==> src/rtl/microwave_pkg.sv <==
// Shared definitions for the microwave countdown timer.
//   BCD_W        width of one BCD digit
//   QUICK_TENS   seconds-tens digit loaded by quick start / added by +30 s
//   SEC_TENS_MAX largest legal seconds-tens digit while counting
//   state_t      controller state encoding (also driven on the state port)
package microwave_pkg;

    localparam int         BCD_W        = 4;
    localparam logic [3:0] QUICK_TENS   = 4'd3;
    localparam logic [3:0] SEC_TENS_MAX = 4'd5;

    typedef enum logic [2:0] {
        IDLE    = 3'd0,
        ENTRY   = 3'd1,
        RUNNING = 3'd2,
        PAUSED  = 3'd3,
        DONE    = 3'd4
    } state_t;

endpackage

==> src/rtl/microwave_countdown_bcd_down_digit.sv <==
// One BCD digit of the countdown chain.
//   clock, clear   rising-edge clock, synchronous active-high reset
//   load/value_in  parallel load (wins over decrement)
//   dec_en         decrement request from the digit below (or the seconds tick)
//   value          registered digit
//   value_dec      value after this cycle's decrement; the top level builds
//                  its +30 s result from these so a same-cycle tick is honoured
//   borrow_out     decrement wrapping 0 -> RADIX-1, feeds the next digit up
//   zero           value == 0
module bcd_down_digit
    import microwave_pkg::*;
#(
    parameter int RADIX = 10
) (
    input  logic             clock,
    input  logic             clear,
    input  logic             load,
    input  logic [BCD_W-1:0] value_in,
    input  logic             dec_en,
    output logic [BCD_W-1:0] value,
    output logic [BCD_W-1:0] value_dec,
    output logic             borrow_out,
    output logic             zero
);

    localparam logic [BCD_W-1:0] TOP = BCD_W'(RADIX - 1);

    assign zero       = (value == '0);
    assign borrow_out = dec_en && zero;

    always_comb begin
        value_dec = value;
        if (dec_en) begin
            value_dec = zero ? TOP : value - BCD_W'(1);
        end
    end

    always_ff @(posedge clock) begin
        if (clear) begin
            value <= '0;
        end else if (load) begin
            value <= value_in;
        end else begin
            value <= value_dec;
        end
    end

endmodule

==> src/rtl/microwave_countdown.sv <==
// M..M:SS microwave countdown timer with keypad entry, start/pause/cancel,
// quick start / +30 s, entry normalisation and a one-cycle done pulse.
//   clock, clear          rising-edge clock, synchronous active-high reset
//   digit_valid/digit_in  keypad BCD digit strobe (digits > 9 ignored)
//   start, stop           start/resume/+30 s and pause/cancel strobes
//   digits                BCD time, seconds ones in the low nibble
//   state, running, done  registered controller status
//   zero                  all digits zero (decoded from digits only)
//
// state   | meaning
// IDLE    | cleared, digits 0, waiting for keys or quick start
// ENTRY   | keypad digits being shifted in (sec tens may read 6..9)
// RUNNING | counting down one second per prescaler wrap
// PAUSED  | countdown frozen, digits and prescaler held
// DONE    | reached 0:00, done pulsed on entry
module microwave_countdown
    import microwave_pkg::*;
#(
    parameter int MIN_DIGITS    = 1,
    parameter int TICKS_PER_SEC = 100
) (
    input  logic                               clock,
    input  logic                               clear,
    input  logic                               digit_valid,
    input  logic [3:0]                         digit_in,
    input  logic                               start,
    input  logic                               stop,
    output logic [BCD_W*(MIN_DIGITS+2)-1:0]    digits,
    output logic [2:0]                         state,
    output logic                               running,
    output logic                               zero,
    output logic                               done
);

    localparam int ND = MIN_DIGITS + 2;
    localparam int DW = BCD_W * ND;
    localparam int PW = (TICKS_PER_SEC > 1) ? $clog2(TICKS_PER_SEC) : 1;
    localparam logic [PW-1:0] PRESC_LAST = PW'(TICKS_PER_SEC - 1);
    localparam logic [DW-1:0] QUICK_VALUE = DW'({QUICK_TENS, 4'd0});
    localparam logic [DW-1:0] MAX_VALUE   = {{(ND-2){4'd9}}, SEC_TENS_MAX, 4'd9};

    state_t          state_q;
    logic [PW-1:0]   presc_q;
    logic            presc_run;
    logic            tick;
    logic            key_ok;
    logic            entry_ok;
    logic            load;
    logic [DW-1:0]   load_value;
    logic [DW-1:0]   dec_value;
    logic [DW-1:0]   sum_value;
    logic [ND:0]     dec_chain;
    logic [ND-1:0]   digit_zero;
    logic            dec_zero;
    logic            unused_top_borrow;
    logic [4:0]      tens_sum;
    logic            carry;

    assign state    = state_q;
    assign zero     = &digit_zero;
    assign key_ok   = digit_valid && (digit_in <= 4'd9);
    assign entry_ok = (state_q == IDLE) || (state_q == ENTRY) || (state_q == DONE);

    // Stop takes the cycle, so a pending wrap is held rather than applied.
    assign presc_run = (state_q == RUNNING) && !stop;
    assign tick      = presc_run && (presc_q == PRESC_LAST);

    assign dec_chain[0]      = tick;
    assign dec_zero          = (dec_value == '0);
    assign unused_top_borrow = dec_chain[ND];

    for (genvar g = 0; g < ND; g++) begin : g_digit
        localparam int RADIX = (g == 1) ? 6 : 10;
        bcd_down_digit #(.RADIX(RADIX)) u_digit (
            .clock      (clock),
            .clear      (clear),
            .load       (load),
            .value_in   (load_value[BCD_W*g +: BCD_W]),
            .dec_en     (dec_chain[g]),
            .value      (digits[BCD_W*g +: BCD_W]),
            .value_dec  (dec_value[BCD_W*g +: BCD_W]),
            .borrow_out (dec_chain[g+1]),
            .zero       (digit_zero[g])
        );
    end

    // Shared adder: +30 s while running, +0 s to normalise an entry such as
    // 0:90. Seconds tens never exceeds 12 here, so one subtraction suffices.
    always_comb begin
        sum_value = dec_value;
        carry     = 1'b0;
        tens_sum  = {1'b0, dec_value[7:4]}
                  + ((state_q == RUNNING) ? {1'b0, QUICK_TENS} : 5'd0);
        if (tens_sum > {1'b0, SEC_TENS_MAX}) begin
            tens_sum = tens_sum - ({1'b0, SEC_TENS_MAX} + 5'd1);
            carry    = 1'b1;
        end
        sum_value[7:4] = tens_sum[3:0];
        for (int i = 2; i < ND; i++) begin
            if (carry) begin
                if (dec_value[BCD_W*i +: BCD_W] == 4'd9) begin
                    sum_value[BCD_W*i +: BCD_W] = 4'd0;
                end else begin
                    sum_value[BCD_W*i +: BCD_W] = dec_value[BCD_W*i +: BCD_W] + 4'd1;
                    carry = 1'b0;
                end
            end
        end
        if (carry) begin
            sum_value = MAX_VALUE;
        end
    end

    always_comb begin
        load       = 1'b0;
        load_value = '0;
        if (stop) begin
            load = (state_q != RUNNING);
        end else if (start) begin
            case (state_q)
                IDLE, DONE: begin
                    load       = 1'b1;
                    load_value = QUICK_VALUE;
                end
                ENTRY: begin
                    load       = !zero;
                    load_value = sum_value;
                end
                RUNNING: begin
                    load       = 1'b1;
                    load_value = sum_value;
                end
                default: ;
            endcase
        end else if (key_ok && entry_ok) begin
            load       = 1'b1;
            load_value = {digits[DW-BCD_W-1:0], digit_in};
        end
    end

    always_ff @(posedge clock) begin
        if (clear) begin
            presc_q <= '0;
        end else if ((stop && state_q != RUNNING) ||
                     (!stop && start && entry_ok)) begin
            presc_q <= '0;
        end else if (presc_run) begin
            presc_q <= tick ? '0 : presc_q + PW'(1);
        end
    end

    always_ff @(posedge clock) begin
        if (clear) begin
            state_q <= IDLE;
            running <= 1'b0;
            done    <= 1'b0;
        end else begin
            done <= 1'b0;
            if (stop) begin
                state_q <= (state_q == RUNNING) ? PAUSED : IDLE;
                running <= 1'b0;
            end else if (start) begin
                if (state_q != ENTRY || !zero) begin
                    state_q <= RUNNING;
                    running <= 1'b1;
                end
            end else if (key_ok && entry_ok) begin
                state_q <= ENTRY;
                running <= 1'b0;
            end else if (tick && dec_zero) begin
                state_q <= DONE;
                running <= 1'b0;
                done    <= 1'b1;
            end
        end
    end

endmodule

==> config.mk <==
export PLATFORM = ihp-sg13g2
export DESIGN_NAME = microwave_countdown
export DESIGN_NICKNAME = d
export VERILOG_FILES = /design/src/rtl/microwave_pkg.sv /design/src/rtl/microwave_countdown_bcd_down_digit.sv /design/src/rtl/microwave_countdown.sv
export SDC_FILE = /design/constraint.sdc
export NUM_CORES = 1
export LEC_CHECK = 0
export BUFFER_PORTS_ARGS = -buffer_cell sg13g2_buf_1
export CAP_MARGIN = 10
export CORE_ASPECT_RATIO = 1.4
export CORE_MARGIN = 30
export CORE_UTILIZATION = 50
export CTS_BUF_LIST = sg13g2_buf_4 sg13g2_buf_8
export CTS_CLUSTER_DIAMETER = 30
export CTS_CLUSTER_SIZE = 4
export DETAILED_ROUTE_END_ITERATION = 12
export PLACE_DENSITY = 0.71
export SETUP_SLACK_MARGIN = 0.05
export SYNTH_ARGS = -nofsm -noshare
export SYNTH_HDL_FRONTEND = slang
export SYNTH_SLANG_ARGS = --single-unit
==> constraint.sdc <==
create_clock -name clock -period 3.4 [get_ports clock]
set_clock_uncertainty 0.2 [all_clocks]
set_input_delay 0.68 -clock clock [delete_from_list [all_inputs] [get_ports clock]]
set_output_delay 0.68 -clock clock [all_outputs]
set_load 0.005 [all_outputs]
==> results of run 1 <==
[path summary, 6_finish.rpt]
path | startpoint | endpoint | slack (ns) | cells past startpoint
setup / recovery | stop | g_digit[1].u_digit.value[2] | 0.65 | 9
hold reg to reg | running | running | 0.10 | 2
hold / removal | running | running | 0.10 | 2
setup reg to reg | state[0] | g_digit[1].u_digit.value[2] | 0.87 | 8
[layout by cell type, fill, tap and decap left out, drive strengths merged, types with 6 or more instances in the layout]
master | Yosys | routed
buf | 11 | 42
nor2 | 32 | 32
a21oi | 30 | 30
nand2 | 29 | 29
o21ai | 25 | 25
dfrbpq | 24 | 24
tiehi | 1 | 24
inv | 16 | 16
nand3 | 14 | 14
nand4 | 10 | 10
nor3 | 10 | 10
and2 | 9 | 9
xnor2 | 8 | 8
mux2 | 8 | 8
nor4 | 7 | 7
nor2b | 6 | 6
xor2 | 6 | 6
[kinds of logic after synthesis]
kind of cell | share of synthesized area [%]
buf+inv | 5.93
mux | 4.16
flops | 32.8
compound gates | 19.1
other cells | 0.203
xor+xnor | 5.68
simple gates | 32.1
[Yosys cell counts]
library cell / instances / area [µm²]
and3_1: 3 / 38.1
mux2_1: 6 / 109
nand2b_1: 2 / 18.1
nor2_2: 1 / 10.9
and2_1: 9 / 81.6
a21o_1: 5 / 63.5
inv_1: 15 / 81.6
buf_1: 7 / 50.8
nor2b_1: 6 / 54.4
nand2b_2: 1 / 14.5
nand2_1: 28 / 203
dfrbpq_1: 24 / 1180
nor4_1: 6 / 65.3
a21oi_2: 1 / 14.5
nor2_1: 31 / 225
or3_2: 1 / 14.5
a21oi_1: 29 / 263
or2_1: 2 / 18.1
tiehi: 1 / 7.26
xor2_1: 6 / 87.1
and4_1: 1 / 14.5
o21ai_1: 25 / 227
xnor2_1: 8 / 116
or2_2: 1 / 10.9
nor3_1: 9 / 81.6
mux2_2: 2 / 39.9
inv_2: 1 / 7.26
nor3_2: 1 / 16.3
a221oi_1: 5 / 72.6
or3_1: 1 / 12.7
a22oi_1: 4 / 43.4
nand2_2: 1 / 10.9
nor4_2: 1 / 21.8
dlygate4sd2_1: 1 / 14.5
nand4_1: 10 / 109
buf_4: 4 / 58.1
nand3_1: 14 / 127
[worst max-delay path, stage by stage]
cell	delay (ns)
buf_1	0.08
inv_2	0.06
nand4_1	0.35
nor3_2	0.31
xnor2_1	0.26
a221oi_1	0.45
a21oi_2	0.18
a221oi_1	0.15
a21oi_1	0.09
[layer usage]
| metal | vias up | track usage, % | share of wire (%) |
|---|---|---|---|
| Metal1 | 1061 | - | - |
| Metal2 | 956 | 14.5 | 54 |
| Metal3 | 96 | 7.31 | 40 |
| Metal4 | 0 | 0 | 6.1 |
| Metal5 | - | 0 | 0 |
[flip-flops by register name, summed over array words and instances, names as in the netlist]
register,cells
g_digit.u_digit.value,12
presc_q,7
running,1
done,1
state,3
[area by class of cell]
class / count / area (µm²)
clock buffer: 5 / 72.6
sequential: 24 / 1180
tie: 24 / 174
timing repair buffer: 37 / 269
inverter: 16 / 88.9
fill: 422 / 3020
multi-input combinational: 220 / 2180
[per-stage QoR]
step	worst slack, ns	hold WS (ns)	utilization, %	instances
2_1_floorplan	1.08	0.0805	-	296
3_3_place_gp	0.618	0.0933	55.7	321
3_5_place_dp	0.493	0.0917	55.7	321
4_1_cts	0.696	0.106	56.8	326
5_1_grt	0.495	0.133	56.8	326
6_report	0.650	0.100	56.8	326
[power by group]
| group | switching [mW] | internal [mW] | total (mW) |
|---|---|---|---|
| sequential | 0.00525 | 0.387 | 0.392 |
| combinational | 0.0463 | 0.0243 | 0.0706 |
| clock | 0.0650 | 0.0544 | 0.120 |
| total | 0.117 | 0.466 | 0.582 |
==> results by group, run 1 <==
Power and ir drop
  • P_leak: roughly 200 nW
  • Overall Power: just under 0.6 mW
  • PwrDens: 147 nW/µm²
  • Max IR drop VDD: roughly 1.2 mV

Detailed routing
  • Antenna Nets Post-Route: 0
  • Metal4 wire length: around 480 µm
  • Initial drt markers: 200
  • Via/cell ratio: roughly 6.5
  • WL Metal3: about 3.1 mm
  • Residual DRC count: 0
  • Metal2 Routed Length: around 4.3 mm
  • Vias after detailed routing: approximately 2.1k
  • First-pass detailed-route iteration total: 4
  • WL per Instance: between 20 and 25 µm
  • Routed WL: just under 8 mm

STA
  • RSZ-0062 raised after global routing: false
  • Final setup TNS: 0 ns
  • Worst Tran Pin Value: ~0.45 ns
  • Final Cycle Share: about four fifths
  • Final hold violation count: 0
  • Endpoints failing setup: 0
  • Max_slew headroom: between 80% and 90%
  • Post-route minimum period: 2.75 ns
  • Pins over their slew limit: 0
  • Max-fanout violation count: 0
  • Fmax: roughly 0.36 GHz

Floorplanning
  • Die Ht: 160 µm
  • Core area: roughly 7000 µm²
  • Num tapcells: 0
  • Core Rows: 26
  • Width of the die: between 100 and 150 µm
  • Die ar.: between 20000 and 25000 µm²
  • IO Count: 27
  • Starting Density: between 50% and 60%

Layout
  • N_diodes: 0
  • Share of cells above drive strength 1: approximately 4.9%
  • Design area: a little under 4000 µm²
  • Area delta synth->final: 10.7%
  • Final #Nets: between 300 and 400

Place
  • IO buf count: 26
  • RePlAce Congestion: just over 0.5
  • Cell Area, Placed: 3890 µm²
  • Hpwl dp: around 6.3 mm

Yosys
  • Synth Cell Area: approximately 3600 µm²
  • Yosys warnings: 1
  • Synth Instances: roughly 270
  • Netlist cell types: 37
  • Mean cell area of the mapped netlist: about 13 µm²
  • Synth Register Bits: 24
  • Seq/Total Area, Yosys: 32.8%

Clock network
  • Post-CTS Resized: 0
  • Clk Latency, worst-skew pair: around 0.19 ns
  • Htree depth: 2
  • Max Root-Sink Buffers: 2
  • CTS root buf: buf_4
  • Post-CTS setup buffer count: 0
  • CTS tree: done
  • Cts bufs inserted: 5
  • Clock transition at path regs: around 0.050 ns
  • CTS Sinks: 24
  • Hold_buf cts: 0

Global route
  • Largest net degree at the start of global routing: 9
  • First-pass GRT wire length: 12.8 mm
  • Global route overflow: 0
  • Overall Global Routing Usage: 5.25%
  • Initial antenna violation count: 0
  • Vias in the first global route: 2043

Outcome
  • Outcome: finished, final reports clean

Critical path
  • WP data arrival: 2.62 ns
  • Critical path peak fanout: 6
  • Crit start category: primary input
  • CP required: ~3.3 ns
  • Crit path kind: in -> reg
  • CP Capture Type: flop

Worst hold path
  • Hold Crit Class: reg -> reg

Flow run
  • Max Cap Violations: 0
No activity file was read; power rests on OpenSTA's default activity.
==> inputs of run 2 (changes only) <==
==> constraint.sdc (replaced) <==
create_clock -name clock -period 2.65 [get_ports clock]
set_clock_uncertainty 0.2 [all_clocks]
set_input_delay 0.53 -clock clock [delete_from_list [all_inputs] [get_ports clock]]
set_output_delay 0.53 -clock clock [all_outputs]
set_load 0.005 [all_outputs]
==> results by group, run 2 (synthesis results as in run 1) <==
Floorplanning
  • Starting Density: 51.3% (unchanged)
  • Die ar.: 21100 µm² (unchanged)
  • Num tapcells: 0 (unchanged)
  • Die Ht: 160 µm (unchanged)
  • Core area: 6980 µm² (unchanged)
  • Width of the die: 132 µm (unchanged)
  • Core Rows: 26 (unchanged)
  • IO Count: 27 (unchanged)

STA
  • Final setup TNS: 0 ns (unchanged)
  • Pins over their slew limit: 0 (unchanged)
  • Max_slew headroom: 84.0% (+1.8 points)
  • Final hold violation count: 0 (unchanged)
  • Post-route minimum period: ~2.2 ns
  • Worst Tran Pin Value: 0.400 ns (-0.0451 ns)
  • Endpoints failing setup: 0 (unchanged)
  • RSZ-0062 raised after global routing: false
  • Final Cycle Share: 83.5%
  • Fmax: 0.452 GHz
  • Max-fanout violation count: 0 (unchanged)
  • Worst hold-check slack: 0.113 ns (+0.0130 ns)

Clock network
  • Cts bufs inserted: 5 (unchanged)
  • Htree depth: 2 (unchanged)
  • Clk Latency, worst-skew pair: 0.20 ns (about the same)
  • Post-CTS Resized: 0 (unchanged)
  • Max Root-Sink Buffers: 2 (unchanged)
  • CTS tree: done
  • Clock transition at path regs: 0.04 ns (about the same)
  • CTS Sinks: 24 (unchanged)
  • Hold_buf cts: 0 (unchanged)
  • Post-CTS setup buffer count: 0 (unchanged)
  • CTS root buf: buf_4

Layout
  • N_diodes: 0 (unchanged)
  • Share of cells above drive strength 1: 4.83% (-0.074 points)
  • Area delta synth->final: 11.8%
  • Final #Nets: 342 (+1.5%)
  • Most frequent cells in the layout: buf_1, nor2_1, a21oi_1
  • Max reg flops: 12 (unchanged)
  • Largest Register: g_digit.u_digit.value
  • Commonest non-fill, non-tap cell in the layout: buf_1
  • Fillers: 431 (+2.1%)

Worst hold path
  • Hold Crit Class: reg -> reg

Global route
  • Overall Global Routing Usage: 5.04% (-0.21 points)
  • Initial antenna violation count: 0 (unchanged)
  • Global route overflow: 0 (unchanged)
  • First-pass GRT wire length: 12.2 mm (-4.5%)
  • Largest net degree at the start of global routing: 9 (unchanged)
  • Vias in the first global route: 1962 (-4.0%)

Critical path
  • CP Capture Type: flop
  • Crit path kind: reg -> reg
  • Cell family with most CP delay: simple AND/OR/NAND/NOR gates
  • CP required: 2.49 ns (-0.79 ns)
  • Crit path largest cell delay: 0.32 ns (-0.13 ns)
  • WP data arrival: 2.05 ns (-0.57 ns)
  • Crit start category: flop
  • Critical path peak fanout: 7 (+1)
  • CP cell instances: nor4_2, nand4_1, o21ai_1, nand2_1, nor3_1, nand4_1, nor4_1
  • Highest-delay cell along the critical path: nor4_2
  • Crit path buf inv count: 0 (-2)
  • Most used cell along the critical path: nand4_1

Flow run
  • Max Cap Violations: 0 (unchanged)

Power and ir drop
  • Max IR drop VDD: 1.43 mV (+20%)
  • P_leak: 194 nW (-2.5%)
  • PwrDens: 186 nW/µm² (+26%)

Detailed routing
  • Residual DRC count: 0 (unchanged)
  • Antenna Nets Post-Route: 0 (unchanged)
  • First-pass detailed-route iteration total: 4 (unchanged)
  • Vias after detailed routing: 2131 (+0.85%)
  • Routed WL: 7.87 mm (about the same)
  • Initial drt markers: 186 (-7.0%)
  • Via/cell ratio: 6.44 (-0.67%)
  • WL per Instance: 23.8 µm (-1.6%)

Place
  • IO buf count: 26 (unchanged)
  • RePlAce Congestion: 0.498 (-1.4%)
  • Hpwl dp: 6.48 mm (+2.5%)

Outcome
  • Outcome: finished, final reports clean
==> run 2: final timing paths <==
| check | start | endpoint | slack [ns] | cells after the start |
|---|---|---|---|---|
| worst max-delay path | g_digit[0].u_digit.value[0] | done | 0.44 | 7 |
| worst min-delay path | running | running | 0.11 | 2 |
| worst max register to register | g_digit[0].u_digit.value[0] | done | 0.44 | 7 |
| worst min register to register | running | running | 0.11 | 2 |
==> run 2: per-layer routing <==
metal | wire, µm | vias to the layer above | GRT usage (%)
Metal1 | - | 1070 | -
Metal2 | 4220 | 964 | 14.0
Metal3 | 3130 | 97 | 6.90
Metal4 | 526 | 0 | 0.0647
Metal5 | 0 | - | 0
==> run 2: metrics by stage <==
stage	util [%]	std cells	setup WS, ns	total power [mW]	cell area, µm²
detailed placement	56.3	326	0.289	0.599	3930
global route	57.3	331	0.306	0.771	4000
floorplan	-	296	0.484	0.573	3750
finish	57.3	331	0.436	0.743	4000
global placement	56.3	326	0.321	0.599	3930
CTS	57.3	331	0.465	0.748	4000
==> run 2: layout make-up <==
class                   instances  area [µm²]  share of cell area (%)
clock buffers                   5        72.6                    1.81
tie cells                      24         174                    4.35
inverters                      16        88.9                    2.22
multi-input cells             220        2180                    54.6
flip-flops and latches         24        1180                    29.4
repair buffers                 42         305                    7.62
==> run 2: power breakdown <==
group	internal [mW]	total (mW)	switching [mW]
Combinational	0.0312	0.0903	0.0590
Clock	0.0697	0.149	0.0790
Sequential	0.497	0.504	0.00718
Total	0.598	0.743	0.145
==> run 2: worst min-delay path, cell delays in order, from the launching register on <==
cell      delay, ns
dfrbpq_1       0.19
nand2_1        0.04
a21oi_1        0.06
==> inputs of run 3 (changes only) <==
==> constraint.sdc (replaced) <==
create_clock -name clock -period 2.23 [get_ports clock]
set_clock_uncertainty 0.2 [all_clocks]
set_input_delay 0.446 -clock clock [delete_from_list [all_inputs] [get_ports clock]]
set_output_delay 0.446 -clock clock [all_outputs]
set_load 0.005 [all_outputs]
==> results by group, run 3 (synthesis results as in run 1) <==
STA
  • Pins over their slew limit: 0 (unchanged)
  • Worst hold-check slack: 0.104 ns (-0.00927 ns)
  • Max-fanout violation count: 0 (unchanged)
  • Endpoints failing setup: 0 (unchanged)
  • Post-route minimum period: around 2.0 ns
  • Setup ws final: 0.219 ns (-0.218 ns)
  • Final hold violation count: 0 (unchanged)
  • Worst Tran Pin Value: 0.362 ns (-0.0379 ns)
  • Fmax: between 0.4 and 0.5 GHz
  • Final Cycle Share: between 90% and 100%
  • Max_slew headroom: 85.5% (+1.5 points)
  • Final setup TNS: 0 ns (unchanged)
  • RSZ-0062 raised after global routing: false

Floorplanning
  • Core area: 6980 µm² (unchanged)
  • IO Count: 27 (unchanged)
  • Die Ht: 160 µm (unchanged)
  • Width of the die: 132 µm (unchanged)
  • Num tapcells: 0 (unchanged)
  • Die ar.: 21100 µm² (unchanged)
  • Starting Density: 51.3% (unchanged)
  • Core Rows: 26 (unchanged)

Global route
  • Initial antenna violation count: 0 (unchanged)
  • Vias in the first global route: 1996 (+1.7%)
  • First-pass GRT wire length: 12.9 mm (+5.5%)
  • Global route overflow: 0 (unchanged)
  • Largest net degree at the start of global routing: 9 (unchanged)
  • Overall Global Routing Usage: 5.36% (+0.32 points)

Critical path
  • Critical path peak fanout: 5 (-2)
  • Crit path kind: in -> reg
  • Worst R2R Start: state[2]
  • Crit start category: primary input
  • FF-to-FF End: done
  • R2r setup slk: 0.23 ns (-0.21 ns)
  • CP Capture Type: flop
  • CP required: 2.08 ns (-0.41 ns)
  • Reg2reg path depth: 10 (+3)
  • WP data arrival: 1.86 ns (-0.19 ns)

Detailed routing
  • WL per Instance: 23.7 µm (-0.22%)
  • Initial drt markers: 236 (+27%)
  • Via/cell ratio: 6.25 (-2.9%)
  • Routed WL: 8.09 mm (+2.8%)
  • Vias after detailed routing: 2132 (+0.047%)
  • First-pass detailed-route iteration total: 4 (unchanged)
  • Residual DRC count: 0 (unchanged)
  • Antenna Nets Post-Route: 0 (unchanged)

Place
  • Pre-CTS setup slack: 0.0518 ns (-0.237 ns)
  • RePlAce Congestion: 0.502 (+0.66%)
  • Hpwl dp: 6.66 mm (+2.8%)
  • IO buf count: 26 (unchanged)

Layout
  • Final #Nets: 352 (+2.9%)
  • Final core occ: 58.4% (+1.1 points)
  • Area delta synth->final: 13.9%
  • Max reg flops: 12 (unchanged)
  • Fillers: 440 (+2.1%)
  • Share of cells above drive strength 1: 5.28% (+0.44 points)
  • Reg area: 1180 µm² (unchanged)
  • Most frequent cells in the layout: buf_1, nor2_1, a21oi_1
  • Area of the multi-input gates: 2180 µm² (unchanged)
  • Commonest non-fill, non-tap cell in the layout: buf_1
  • Largest Register: g_digit.u_digit.value
  • N_diodes: 0 (unchanged)

Clock network
  • Post-CTS setup buffer count: 0 (unchanged)
  • Post-CTS Resized: 0 (unchanged)
  • Htree depth: 2 (unchanged)
  • Hold_buf cts: 0 (unchanged)
  • Clk Latency, worst-skew pair: 0.19 ns (about the same)
  • CTS Sinks: 24 (unchanged)
  • Cts bufs inserted: 5 (unchanged)
  • Clock transition at path regs: 0.05 ns (about the same)
  • CTS root buf: buf_4
  • CTS tree: done
  • Max Root-Sink Buffers: 2 (unchanged)

Worst hold path
  • Hold Crit Class: reg -> reg
  • Hold Startpoint: running
  • Worst Hold Depth: 2 (unchanged)
  • Worst Hold Endpoint: running

Outcome
  • Outcome: finished, final reports clean

Power and ir drop
  • PwrDens: 218 nW/µm² (+17%)
  • Max IR drop VDD: 2.19 mV (+53%)
  • P_leak: 185 nW (-4.2%)

Flow run
  • Max Cap Violations: 0 (unchanged)
[run 3: changes by cell type in the layout (fill, tap and decap cells not counted), sizes merged]
| cell | change |
|---|---|
| buf | +10 |
[run 3: critical path: stages]
cell     delay [ns]
buf_1          0.09
inv_2          0.06
nand4_1        0.16
buf_1          0.16
nor3_2         0.12
buf_1          0.16
nand3_1        0.12
xnor2_1        0.14
nand4_1        0.14
buf_1          0.14
nor4_1         0.11
[run 3: worst max-delay path by stage]
stage	startpoint	end	slack [ns]	depth (start not counted)
2_1_floorplan	stop	g_digit[1].u_digit.value[2]	0.15	10
3_3_place_gp	stop	done	0.06	11
3_5_place_dp	stop	done	0.05	11
4_1_cts	g_digit[0].u_digit.value[2]	g_digit[0].u_digit.value[1]	0.17	9
5_1_grt	presc_q[5]	g_digit[0].u_digit.value[1]	0.09	10
6_report	stop	done	0.22	11
[run 3: cell type report]
class                   instances  share of cell area (%)
repair buffers                 52                    9.35
inverters                      16                    2.18
flip-flops and latches         24                    28.8
clock buffers                   5                    1.78
tie cells                      24                    4.27
multi-input cells             220                    53.6
[run 3: report_power, final]
group          switching [mW]  internal [mW]  total (mW)
clock network          0.0961         0.0829       0.179
registers             0.00678          0.590       0.597
logic                  0.0725         0.0386       0.111
total                   0.175          0.711       0.887
[run 3: stage by stage]
| step | cell area [µm²] | power (mW) | cells |
|---|---|---|---|
| CTS | 4070 | 0.894 | 340 |
| finish | 4080 | 0.887 | 341 |
| global placement | 4000 | 0.713 | 335 |
| detailed placement | 4000 | 0.714 | 335 |
| floorplan | 3750 | 0.680 | 296 |
| global route | 4080 | 0.924 | 341 |
[run 3: metal layers]
| layer | up-vias | track usage (%) | wire (µm) |
|---|---|---|---|
| Metal3 | 103 | 7.23 | 3070 |
| Metal2 | 934 | 15.0 | 4380 |
| Metal5 | - | 0 | 0 |
| Metal1 | 1095 | - | - |
| Metal4 | 0 | 0.0862 | 642 |
